--- src/rtl/muldiv_sequencer.sv ---
// Control sequencer for the iterative MULTU/DIVU datapath: load, WIDTH steps, HiLo write.
// Holds off MFHI/MFLO and further multiply/divide requests while an operation is in flight.
module muldiv_sequencer #(
  parameter int WIDTH = 32,
  parameter int CNT_W = 6
) (
  input  logic             clk,
  input  logic             rst_n,
  input  logic             op_valid,
  input  logic [5:0]       funct,
  output logic             op_ready,
  output logic             md_load,
  output logic             md_step,
  output logic             md_is_div,
  output logic [CNT_W-1:0] md_iter,
  output logic             hilo_we,
  output logic             done,
  output logic             busy,
  output logic             stall
);

  localparam logic [5:0] FUNCT_MULTU = 6'd25;
  localparam logic [5:0] FUNCT_DIVU  = 6'd27;
  localparam logic [5:0] FUNCT_MFHI  = 6'd16;
  localparam logic [5:0] FUNCT_MFLO  = 6'd18;
  localparam logic [CNT_W-1:0] LAST_ITER = CNT_W'(WIDTH - 1);

  typedef enum logic [1:0] {
    IDLE,
    LOAD,
    RUN,
    WRITE
  } state_t;

  state_t           state_q, state_d;
  logic [CNT_W-1:0] cnt_q, cnt_d;
  logic             isDiv_q, isDiv_d;
  logic             isMulDiv;
  logic             isMoveFrom;

  assign isMulDiv   = (funct == FUNCT_MULTU) || (funct == FUNCT_DIVU);
  assign isMoveFrom = (funct == FUNCT_MFHI) || (funct == FUNCT_MFLO);

  always_ff @(posedge clk or negedge rst_n) begin
    if (!rst_n) begin
      state_q <= IDLE;
      cnt_q   <= '0;
      isDiv_q <= 1'b0;
    end else begin
      state_q <= state_d;
      cnt_q   <= cnt_d;
      isDiv_q <= isDiv_d;
    end
  end

  always_comb begin
    state_d = state_q;
    cnt_d   = cnt_q;
    isDiv_d = isDiv_q;
    case (state_q)
      IDLE: begin
        if (op_valid && isMulDiv) begin
          isDiv_d = (funct == FUNCT_DIVU);
          state_d = LOAD;
        end
      end
      LOAD: begin
        cnt_d   = '0;
        state_d = RUN;
      end
      RUN: begin
        // The counter parks on the final index; LOAD clears it for the next operation.
        if (cnt_q == LAST_ITER) begin
          state_d = WRITE;
        end else begin
          cnt_d = cnt_q + CNT_W'(1);
        end
      end
      WRITE: begin
        state_d = IDLE;
      end
      default: begin
        state_d = IDLE;
      end
    endcase
  end

  assign op_ready  = (state_q == IDLE);
  assign busy      = (state_q != IDLE);
  assign md_load   = (state_q == LOAD);
  assign md_step   = (state_q == RUN);
  assign md_iter   = cnt_q;
  assign hilo_we   = (state_q == WRITE);
  assign done      = (state_q == WRITE);
  assign md_is_div = isDiv_q;
  assign stall     = op_valid && busy && (isMulDiv || isMoveFrom);

endmodule
--- config.mk ---
export PLATFORM = ihp-sg13g2
export DESIGN_NAME = muldiv_sequencer
export DESIGN_NICKNAME = d
export VERILOG_FILES = /design/src/rtl/muldiv_sequencer.sv
export SDC_FILE = /design/constraint.sdc
export NUM_CORES = 1
export LEC_CHECK = 0
export BUFFER_PORTS_ARGS = -buffer_cell sg13g2_buf_2
export CORE_AREA = 18 18 81 84
export CTS_CLUSTER_DIAMETER = 150
export DETAILED_ROUTE_END_ITERATION = 6
export DIE_AREA = 0 0 99 102
export PLACE_DENSITY = 0.44
export SETUP_SLACK_MARGIN = 0.02
export SLEW_MARGIN = 20
export SYNTH_ARGS = -nofsm -noshare
export SYNTH_HDL_FRONTEND = slang
export SYNTH_SLANG_ARGS = --single-unit
--- constraint.sdc ---
create_clock -name clk -period 1.5 [get_ports clk]
set_input_delay 0.075 -clock clk [delete_from_list [all_inputs] [get_ports clk]]
set_output_delay 0.075 -clock clk [all_outputs]
set_load 0.02 [all_outputs]
; ---- Yosys cells after proc, flatten, opt, wreduce, memory -nomap -nowiden
; Cells that the tools add are included.
[totals]
reg_bits = 9
input_bits = 9
word_cells = 32
output_inout_bits = 14
[classes]
n_mux = 5
add_sub_neg = 1
n_eq_ne = 11
n_reduce_logical = 12
[op_table]
columns = op, count
row1 = $eq A6 B5 Y1 const B, 5
row2 = $pmux W6 S2, 1
row3 = $pmux W2 S4, 1
row4 = $add A6 B1 Y6 const B, 1
row5 = $mux W6, 1
row6 = $reduce_and A2 Y1, 3
row7 = $eq A2 B2 Y1 const B, 2
row8 = $mux W2, 2
row9 = $ne A2 B1 Y1 const B, 2
row10 = $reduce_bool A2 Y1, 2
row11 = $logic_and A1 B1 Y1, 3
row12 = $logic_or A1 B1 Y1, 3
row13 = $eq A2 B1 Y1 const B, 1
row14 = $logic_not A2 Y1, 1
row15 = $ne A2 B2 Y1 const B, 1

; ---- Logic depth before layout (Yosys ltp)
; Gate-level depths: netlist of run 1.
[depth]
word_depth = 5
depth_mapped = 5
ltp_nobuf = 5

; ---- Worst setup path after synthesis of run 1
; Ideal clock, no wire load.
[synth_path]
path_kind = register -> register
start = reg cnt_q[0], in the netlist md_iter[0]
end = reg cnt_q[0], in the netlist md_iter[0]
slack_ps = 574
synth_period_minus_slack_ps = 926
n_path_buf = 0
arrival_time_ps = 784
required_time_ps = 1358
setup_time_ps = 142
stages_incl_launch_ff = 4
path_cell_list = dfrbpq_1 and3_2 nand4_1 a221oi_1
[synth_via]
elab_chain_len = 3
word_cells_on_any_way = 6
classes_between = add/sub: 1 / eq/ne: 2 / mux: 2 / reduce/logical: 1
[synth_rtl]
columns = element, line_no
row1 = "start, declared", 36  ; logic [CNT_W-1:0] cnt_q, cnt_d;
row2 = "start signal, assigned", 51  ; cnt_q <= cnt_d;
row3 = $add A6 B1 Y6 or $eq A6 B5 Y1 (tied branches), "76, 73"
row4 = $mux W6 or $ne A2 B2 Y1 (tied branches), -
row5 = $pmux W6 S2 or $reduce_and A2 Y1 (tied branches), -
; Parallel ways exist; a longest one is shown, timed or not. The select of a mux whose other input is x is not followed.
; A chain may end at the register's enable or synchronous reset.

; ---- Final worst setup path of run 1
; Ends and elaborated chain as after synthesis.

==> summary.md, run 1 <==
| Metric | Value |
|---|---|
| Status | `complete, no violations` |
| Final HPWL DP | `1650 um` |
| Routed wire per std cell | `25.0 um` |
| TritonRoute pass-1 iters | `2` |
| Pin count of the biggest net entering global routing | `8` |
| Internal cell power | `622 uW` |
| Overall routing resource usage | `0.0302` |
| Top cell type's share of synthesized area | `0.507` |
| Sw Share | `0.342` |
| Post-Place Worst Slack | `0.470 ns` |
| Starting Density | `0.217` |
| Setup Viol. Count Final | `0` |
| CP required | `1.50 ns` |
| Reg-to-reg setup timing slack | `0.44 ns` |
| Setup bufs post-CTS | `0` |
| Via density | `5.73` |
| Part of the power in registers | `0.527` |
| Net Sw Power | `323 uW` |
| Area of the mapped netlist | `869 um^2` |
| First DRT Iteration DRCs | `34` |
| Top cells by area, synth | `dfrbpq_1 (51%), and2_1 (6.3%), a221oi_1 (5.0%)` |
| CP arrival | `1.06 ns` |
| H-Tree Depth | `1` |
| Area after DPL | `1070 um^2` |
| Post_cts resized | `0` |
| Count leader, synth | `dfrbpq_1` |
| Register area | `441 um^2` |
| Max-fanout violation count | `0` |
| Clock share of power | `0.099` |
| Clock Sink Count | `9` |
| MaxCap Viol Count | `0` |
| Core area | `4010 um^2` |
| Worst Tran Pin Value | `0.249 ns` |
| Post-synth top area cell | `dfrbpq_1` |
| Hold_buf cts | `0` |
| Metal2 wire length | `1030 um` |
| CP endpoint kind | `flop` |
| I/O Pins | `23` |
| CTS max path bufs | `2` |
| Worst setup startpoint | `md_iter[0]` |
| Sequential area share after synthesis | `0.507` |
| Yosys Warn Count | `1` |
| Clock transition at path regs | `0.06 ns` |
| Final slew viol count | `0` |
| Die ar. | `10100 um^2` |
| Vias in the first global route | `483` |
| Post-Route WL | `2000 um` |
| DR vias | `458` |
| Tmin final | `1.06 ns` |
| Final hold slack | `0.102 ns` |
| Detail Route Antenna Nets | `0` |
| Clk_skew | `0.00528 ns` |
| Setup crit end | `md_iter[0]` |
| Worst Hold Class | `input pin to flop` |
| CP max FO | `6` |
| Drc violations | `0` |
| Critical path launch point type | `flop` |
| Antenna violations before repair | `0` |
| Pwr Total | `945 uW` |
| Final core utilization | `0.275` |
| Cells after Synth | `53` |
| Metal4 Routed Length | `0 um` |
| Combinational share of power | `0.374` |
| FP Rows | `17` |
| Tap Count | `0` |
| R2R depth | `3` |
| Setup ws final | `0.438 ns` |
| Final Cell Area | `1100 um^2` |
| Top cells by count, synth | `dfrbpq_1 (9), and2_1 (6), nand2_1 (5), inv_1 (4)` |
| Die Y | `102 um` |
| Power Density | `858 nW/um^2` |
| Mapped Avg Cell Area | `16.4 um^2` |
| Fill count | `291` |
| Reg-to-Reg Start | `md_iter[0]` |
| CP Class | `flop to flop` |
| Count of cell types in the netlist | `22` |
| Share of layout cells above drive strength 1 | `0.338` |
| Total grt overflow | `0` |
| WL Metal3 | `966 um` |
| Setup tns final | `0 ns` |
| RD Place Congestion | `0.557` |
| CTS tree | `done` |
| RSZ-0062 raised after global routing | `no` |
| PortBufs | `22` |
| Clk Latency, worst-skew pair | `0.16 ns` |
| Root Driver | `buf_2` |
| Layout overhead on the synthesized area | `26.7%` |
| Yosys reg bits | `9` |
| Leak Pwr | `184 nW` |
| Final Cycle Share | `0.708` |
| Die Width | `99 um` |
| Non-filler instance count after layout | `80` |
| Number of antenna diodes | `0` |
| Syn nets | `62` |
| Worst vdd rail ir drop | `3.90 mV` |
| Footprint of the multi-input gates | `377 um^2` |
| Num CTS Buffers | `3` |
| F_max | `0.942 GHz` |
| NumNets Final | `90` |
| Worst R2R End | `md_iter[0]` |
| Final hold violations | `0` |
| Synth Flop Type | `dfrbpq_1` |
| First-pass GRT wire length | `3250 um` |
| Slew HR | `0.901` |
| Post-placement cell count | `76` |
[layer usage]
| layer | vias to the layer above | share of wire | global-route usage |
|---|---|---|---|
| Metal4 | 0 | 0 | 0 |
| Metal2 | 209 | 0.52 | 0.0719 |
| Metal3 | 0 | 0.48 | 0.0509 |
| Metal1 | 249 | - | - |
| Metal5 | - | 0 | 0 |
[worst min path at each step]
stage / startpoint / endpoint / slack, ns / cells after the start
floorplan: rst_n / md_is_div / 0.17 / 0
global placement: funct[1] / md_is_div / 0.27 / 2
detailed placement: funct[1] / md_is_div / 0.28 / 2
CTS: funct[1] / md_is_div / 0.1 / 2
global route: funct[1] / md_is_div / 0.10 / 2
finish: funct[1] / md_is_div / 0.10 / 2
[critical path, cell delays in order (launching register included)]
cell and delay (ns):
dfrbpq_1 0.24, and3_2 0.19, nand4_1 0.25, a221oi_1 0.22
[final cells by class]
class,instances,share of cell area
clock buffer,3,0.0247
clock inverter,1,0.00494
inverter,5,0.0264
multi-input combinational,37,0.343
sequential,9,0.400
timing repair buffer,25,0.201
[logic make-up (layout without fill, tap and decap cells)]
group | Yosys count | count (layout) | synth area share
and+or+nand+nor | 25 | 25 | 0.269
muxes | 1 | 1 | 0.0209
xor gates and xnor gates | 1 | 1 | 0.0167
AOI/OAI and AO/OA | 10 | 10 | 0.127
buffers and inverters | 7 | 34 | 0.0585
DFF | 9 | 9 | 0.507
[registers in the layout, summed over array words and instances (netlist names)]
name,cells
md_iter,6
md_is_div,1
state_q,2
[layout by cell type, fill, tap and decap left out, drive strengths merged]
master,count
and4,2
nor3,1
and3,2
o21ai,3
buf,28
mux2,1
a221oi,3
xnor2,1
inv,6
dfrbpq,9
nor2,3
nand4,2
nand2,5
a21oi,2
and2,6
a22oi,2
nand3,1
nor2b,2
or2,1
[power groups by stage]
stage               combinational [mW]  clock [mW]  sequential, mW
finish                           0.353      0.0938           0.498
global placement                 0.360           0           0.505
global route                     0.386       0.106           0.511
CTS                              0.354      0.0980           0.498
floorplan                        0.196           0           0.519
detailed placement               0.353           0           0.502
No activity file was read; power rests on OpenSTA's default activity.
==> run 2: changes to the inputs <==
PLACE_DENSITY = 0.45   (was 0.44)
clock period = 0.9 ns   (was 1.5 ns; I/O delays follow)
==> summary.md, run 2 (same netlist as run 1, synthesis figures left out) <==
| Metric | Value |
|---|---|
| Critical path launch point type | `flop` |
| Most frequent cells in the layout | `buf_2 (26), buf_1 (10), and2_1 (6)` |
| Worst Hold Class | `input pin to flop` |
| Sw Share | `0.335 (-0.00691)` |
| Combinational share of power | `0.414 (+0.040)` |
| Worst Tran Pin Value | `0.163 ns (-0.0859 ns)` |
| Metal2 wire length | `1320 um (+27%)` |
| Tap Count | `0 (unchanged)` |
| CP required | `0.92 ns (-0.58 ns)` |
| CTS max path bufs | `2 (unchanged)` |
| RD Place Congestion | `0.470 (-16%)` |
| Via density | `5.21 (-8.9%)` |
| Crit-path cells | `and3_2 > nand4_1 > buf_4 > a221oi_1` |
| Metal4 Routed Length | `0 um (unchanged)` |
| Final Cycle Share | `0.933 (+0.225)` |
| Drc violations | `0 (unchanged)` |
| Part of the power in registers | `0.488 (-0.039)` |
| Starting Density | `0.217 (unchanged)` |
| Core area | `4010 um^2 (unchanged)` |
| Crit path buf inv count | `1 (+1)` |
| Tmin final | `0.840 ns (-0.222 ns)` |
| CP Class | `flop to flop` |
| Final core utilization | `0.297 (+0.0226)` |
| Clock share of power | `0.098 (about the same)` |
| Clk_skew | `0.00910 ns (+0.00383 ns)` |
| PortBufs | `22 (unchanged)` |
| WL Metal3 | `676 um (-30%)` |
| Slew HR | `0.935 (+0.0343)` |
| Antenna violations before repair | `0 (unchanged)` |
| First DRT Iteration DRCs | `19 (-44%)` |
| Internal cell power | `1.12 mW (+80%)` |
| Die Y | `102 um (unchanged)` |
| RSZ-0062 raised after global routing | `yes` |
| First-pass GRT wire length | `3240 um (-0.22%)` |
| Final slew viol count | `0 (unchanged)` |
| Vias in the first global route | `490 (+1.4%)` |
| CP max FO | `4 (-2)` |
| F_max | `1.19 GHz (+26%)` |
| DR vias | `464 (+1.3%)` |
| CP endpoint kind | `flop` |
| TritonRoute pass-1 iters | `2 (unchanged)` |
| Root Driver | `buf_2` |
| NumNets Final | `99 (+10%)` |
| Total grt overflow | `0 (unchanged)` |
| CTS tree | `done` |
| MaxCap Viol Count | `0 (unchanged)` |
| CP peak stage delay | `0.21 ns (-0.04 ns)` |
| Clk Latency, worst-skew pair | `0.16 ns (about the same)` |
| H-Tree Depth | `1 (unchanged)` |
| Power Density | `1410 nW/um^2 (+65%)` |
| Clock Sink Count | `9 (unchanged)` |
| CP max-delay cell | `dfrbpq_2` |
| Routed wire per std cell | `22.4 um (-10%)` |
| Final HPWL DP | `1610 um (-2.1%)` |
| Setup tns final | `0 ns (unchanged)` |
| Net Sw Power | `563 uW (+75%)` |
| Post-Route WL | `1990 um (-0.25%)` |
| Fill count | `284 (-2.4%)` |
| Die Width | `99 um (unchanged)` |
| Setup Viol. Count Final | `0 (unchanged)` |
| Share of layout cells above drive strength 1 | `0.404 (+0.0670)` |
| Max-fanout violation count | `0 (unchanged)` |
| I/O Pins | `23 (unchanged)` |
| Num CTS Buffers | `3 (unchanged)` |
| Clock transition at path regs | `0.07 ns (about the same)` |
| Worst vdd rail ir drop | `4.45 mV (+14%)` |
| Final hold violations | `0 (unchanged)` |
| Commonest non-fill, non-tap cell in the layout | `buf_2` |
| FP Rows | `17 (unchanged)` |
| Detail Route Antenna Nets | `0 (unchanged)` |
| Overall routing resource usage | `0.0300 (-0.000209)` |
| CP arrival | `0.86 ns (-0.20 ns)` |
| Hold_buf cts | `0 (unchanged)` |
| Number of antenna diodes | `0 (unchanged)` |
| Pin count of the biggest net entering global routing | `9 (+1)` |
| Die ar. | `10100 um^2 (unchanged)` |
| Final hold slack | `0.0775 ns (-0.0246 ns)` |
| Largest register FFs | `6 (unchanged)` |
| Worst path top cell family by delay | `simple AND/OR/NAND/NOR gates` |
| Layout overhead on the synthesized area | `37.2%` |
| Leak Pwr | `179 nW (-2.7%)` |
| Status | `complete, no violations` |
==> run 2: cell count changes in the layout (fill, tap and decap cells not counted), sizes merged <==
cell  before  now
buf       28   37
==> run 2: metal layers <==
| metal | share of wire | vias to the layer above | track usage |
|---|---|---|---|
| Metal5 | 0 | - | 0 |
| Metal4 | 0 | 0 | 0 |
| Metal3 | 0.34 | 0 | 0.0357 |
| Metal2 | 0.66 | 199 | 0.0903 |
| Metal1 | - | 265 | - |
==> run 2: final timing paths <==
path | depth (start not counted) | slack [ns] | end | start
worst max register to register | 4 | 0.06 | md_iter[1] | md_iter[2]
worst min-delay path | 2 | 0.08 | md_is_div | funct[1]
worst min register to register | 1 | 0.30 | md_iter[4] | md_iter[5]
min in group asynchronous | 1 | 0.09 | md_iter[5] | rst_n
max in group asynchronous | 2 | 0.59 | md_iter[0] | rst_n
worst max-delay path | 4 | 0.06 | md_iter[1] | md_iter[2]
==> run 2: stage by stage <==
stage	area [um^2]	setup slack [ns]	power (mW)	instances
after floorplan	878	0.0329	1.21	53
after global placement	1110	0.0484	1.48	80
after detailed placement	1110	0.00946	1.47	80
after CTS	1160	0.0292	1.65	85
after global routing	1190	-0.00117	1.81	89
final	1190	0.0601	1.68	89
==> run 2: timing repair <==
| item | in CTS | in global routing |
|---|---|---|
| gates cloned | 0 | 0 |
| setup buffers | 1 | 4 |
| endpoints found under the setup margin | 5 | 10 |
| resized for setup | 1 | 3 |
| pin swaps | 0 | 2 |
==> run 2: layout make-up <==
class / instances / area [um^2] / share of cell area
multi-input combinational: 37 / 385 / 0.323
clock buffer: 3 / 27.2 / 0.0228
timing repair buffer: 34 / 296 / 0.248
inverter: 5 / 29.0 / 0.0244
clock inverter: 1 / 5.44 / 0.00457
sequential: 9 / 450 / 0.377
==> run 2: power by group through the flow <==
stage / logic (mW) / clock network [mW] / registers, mW
2_1_floorplan: 0.331 / 0 / 0.879
6_report: 0.697 / 0.166 / 0.821
5_1_grt: 0.786 / 0.193 / 0.831
4_1_cts: 0.661 / 0.171 / 0.819
3_3_place_gp: 0.646 / 0 / 0.829
3_5_place_dp: 0.642 / 0 / 0.828
==> run 3: changes to the inputs <==
PLACE_DENSITY = 0.44   (was 0.45)
clock period = 0.8 ns   (was 0.9 ns; I/O delays follow)
==> summary.md, run 3 (same netlist as run 1, synthesis figures left out) <==
| Metric | Value |
|---|---|
| Status | `finished with violations` |
| Failing checks | `negative setup slack` |
| CP peak stage delay | `0.20 ns (about the same)` |
| First-pass GRT wire length | `3430 um (+5.8%)` |
| Final hold violations | `0 (unchanged)` |
| Critical path launch point type | `flop` |
| Largest register FFs | `6 (unchanged)` |
| FP Rows | `17 (unchanged)` |
| RD Place Congestion | `0.527 (+12%)` |
| Tmin final | `0.833 ns (-0.00680 ns)` |
| Number of antenna diodes | `0 (unchanged)` |
| Setup tns final | `-0.0523 ns (-0.0523 ns)` |
| Post-Place Worst Slack | `0.00396 ns (-0.00550 ns)` |
| Final core utilization | `0.329 (+0.0317)` |
| WHS Endpoint | `md_is_div` |
| I/O Pins | `23 (unchanged)` |
| Slew HR | `0.935 (about the same)` |
| Layout overhead on the synthesized area | `51.8%` |
| Commonest non-fill, non-tap cell in the layout | `buf_2` |
| Leak Pwr | `174 nW (-2.7%)` |
| Worst vdd rail ir drop | `6.75 mV (+52%)` |
| PortBufs | `22 (unchanged)` |
| CTS max path bufs | `2 (unchanged)` |
| Core area | `4010 um^2 (unchanged)` |
| Worst Hold Depth | `2 (unchanged)` |
| CP max-delay cell | `dfrbpq_2` |
| Worst Hold Class | `input pin to flop` |
| Min-delay src | `funct[1]` |
| CP endpoint kind | `flop` |
| Pin count of the biggest net entering global routing | `9 (unchanged)` |
| Root Driver | `buf_2` |
| Detail Route Antenna Nets | `0 (unchanged)` |
| Final Cell Area | `1320 um^2 (+11%)` |
| RSZ-0062 raised after global routing | `yes` |
| Final hold slack | `0.0627 ns (-0.0147 ns)` |
| Die Width | `99 um (unchanged)` |
| Drc violations | `0 (unchanged)` |
| Area after DPL | `1170 um^2 (+5.9%)` |
| Fill count | `278 (-2.1%)` |
| Clock transition at path regs | `0.07 ns (about the same)` |
| CP arrival | `0.87 ns (about the same)` |
| Worst R2R End | `md_iter[4]` |
| Crit-path cells | `and3_2 > buf_1 > buf_8 > and4_1 > a22oi_1` |
| Power Density | `1570 nW/um^2 (+11%)` |
| Starting Density | `0.217 (unchanged)` |
| Cell depth of the worst setup path | `5 (+1)` |
| Antenna violations before repair | `0 (unchanged)` |
| Die ar. | `10100 um^2 (unchanged)` |
| Clock Sink Count | `9 (unchanged)` |
| Final slew viol count | `0 (unchanged)` |
| NumNets Final | `108 (+9.1%)` |
| Post-placement cell count | `87 (+8.8%)` |
| Setup ws final | `-0.0331 ns (-0.0932 ns)` |
| Share of layout cells above drive strength 1 | `0.439 (+0.0343)` |
| R2R depth | `5 (+1)` |
| H-Tree Depth | `1 (unchanged)` |
| Worst Tran Pin Value | `0.162 ns (-0.00152 ns)` |
| Tap Count | `0 (unchanged)` |
| Routed wire per std cell | `23.1 um (+2.9%)` |
| CP required | `0.84 ns (-0.08 ns)` |
| CP max FO | `5 (+1)` |
| Final Cycle Share | `1.04 (+0.108)` |
| CP Class | `flop to flop` |
| Die Y | `102 um (unchanged)` |
| Max-fanout violation count | `0 (unchanged)` |
| Clk Latency, worst-skew pair | `0.16 ns (about the same)` |
| DR vias | `538 (+16%)` |
| Reg-to-reg setup timing slack | `-0.03 ns (-0.09 ns)` |
| Vias in the first global route | `521 (+6.3%)` |
| Clk_skew | `0.0116 ns (+0.00245 ns)` |
| MaxCap Viol Count | `0 (unchanged)` |
| Post-Route WL | `2260 um (+13%)` |
| First DRT Iteration DRCs | `49 (+30)` |
| Setup Viol. Count Final | `4 (+4)` |
| TritonRoute pass-1 iters | `4 (+2)` |
| Overall routing resource usage | `0.0318 (+0.00177)` |
| Via density | `5.49 (+5.3%)` |
| Non-filler instance count after layout | `98 (+10%)` |
| Most frequent cells in the layout | `buf_2 (28), buf_1 (14), and2_1 (6)` |
| Num CTS Buffers | `3 (unchanged)` |
| CTS tree | `done` |
| Crit path buf inv count | `2 (+1)` |
| Final HPWL DP | `1720 um (+6.3%)` |
| F_max | `1.20 GHz (+0.82%)` |
| Worst path top cell family by delay | `simple AND/OR/NAND/NOR gates` |
| Reg-to-Reg Start | `md_iter[0]` |
| Pwr Total | `2.07 mW (+23%)` |
| Total grt overflow | `0 (unchanged)` |
==> run 3: cell types whose count changed in the layout (fill, tap and decap cells not counted), sizes merged <==
cell  before  now
buf       37   46
==> run 3: area by class of cell <==
class                   count  area, um^2  area share
repair buffers             43         414       0.314
clock inverters             1        5.44     0.00413
flip-flops and latches      9         450       0.341
clock buffers               3        27.2      0.0206
multi-input cells          37         388       0.294
inverters                   5        34.5      0.0261
==> run 3: power breakdown <==
group / switching (mW) / internal (mW) / total, mW
registers: 0.0567 / 0.835 / 0.891
logic: 0.520 / 0.474 / 0.994
clock network: 0.103 / 0.0784 / 0.182
==> run 3: routing by layer <==
layer   GRT usage  wire length (um)  up-vias
Metal1          -                 -      283
Metal2     0.0691              1140      241
Metal3     0.0587              1070       14
Metal4          0                51        0
Metal5          0                 0        -
==> run 3: how the worst max path moves through the flow <==
| stage | start | endpoint | slack [ns] |
|---|---|---|---|
| detailed placement | md_iter[2] | md_iter[0] | 0.004 |
| CTS | md_iter[0] | md_iter[0] | -0.02 |
| global placement | md_iter[2] | md_iter[0] | -0.02 |
| global route | md_iter[0] | state_q[0] | -0.1 |
| floorplan | md_iter[1] | md_iter[0] | -0.05 |
| finish | md_iter[0] | md_iter[4] | -0.03 |
==> run 3: what timing repair did <==
item                                    4_1_cts  5_1_grt
pin swaps                                     3        6
hold buffers                                  0        0
setup buffers                                 1        6
resized for setup                             0       11
endpoints found under the setup margin        6       12
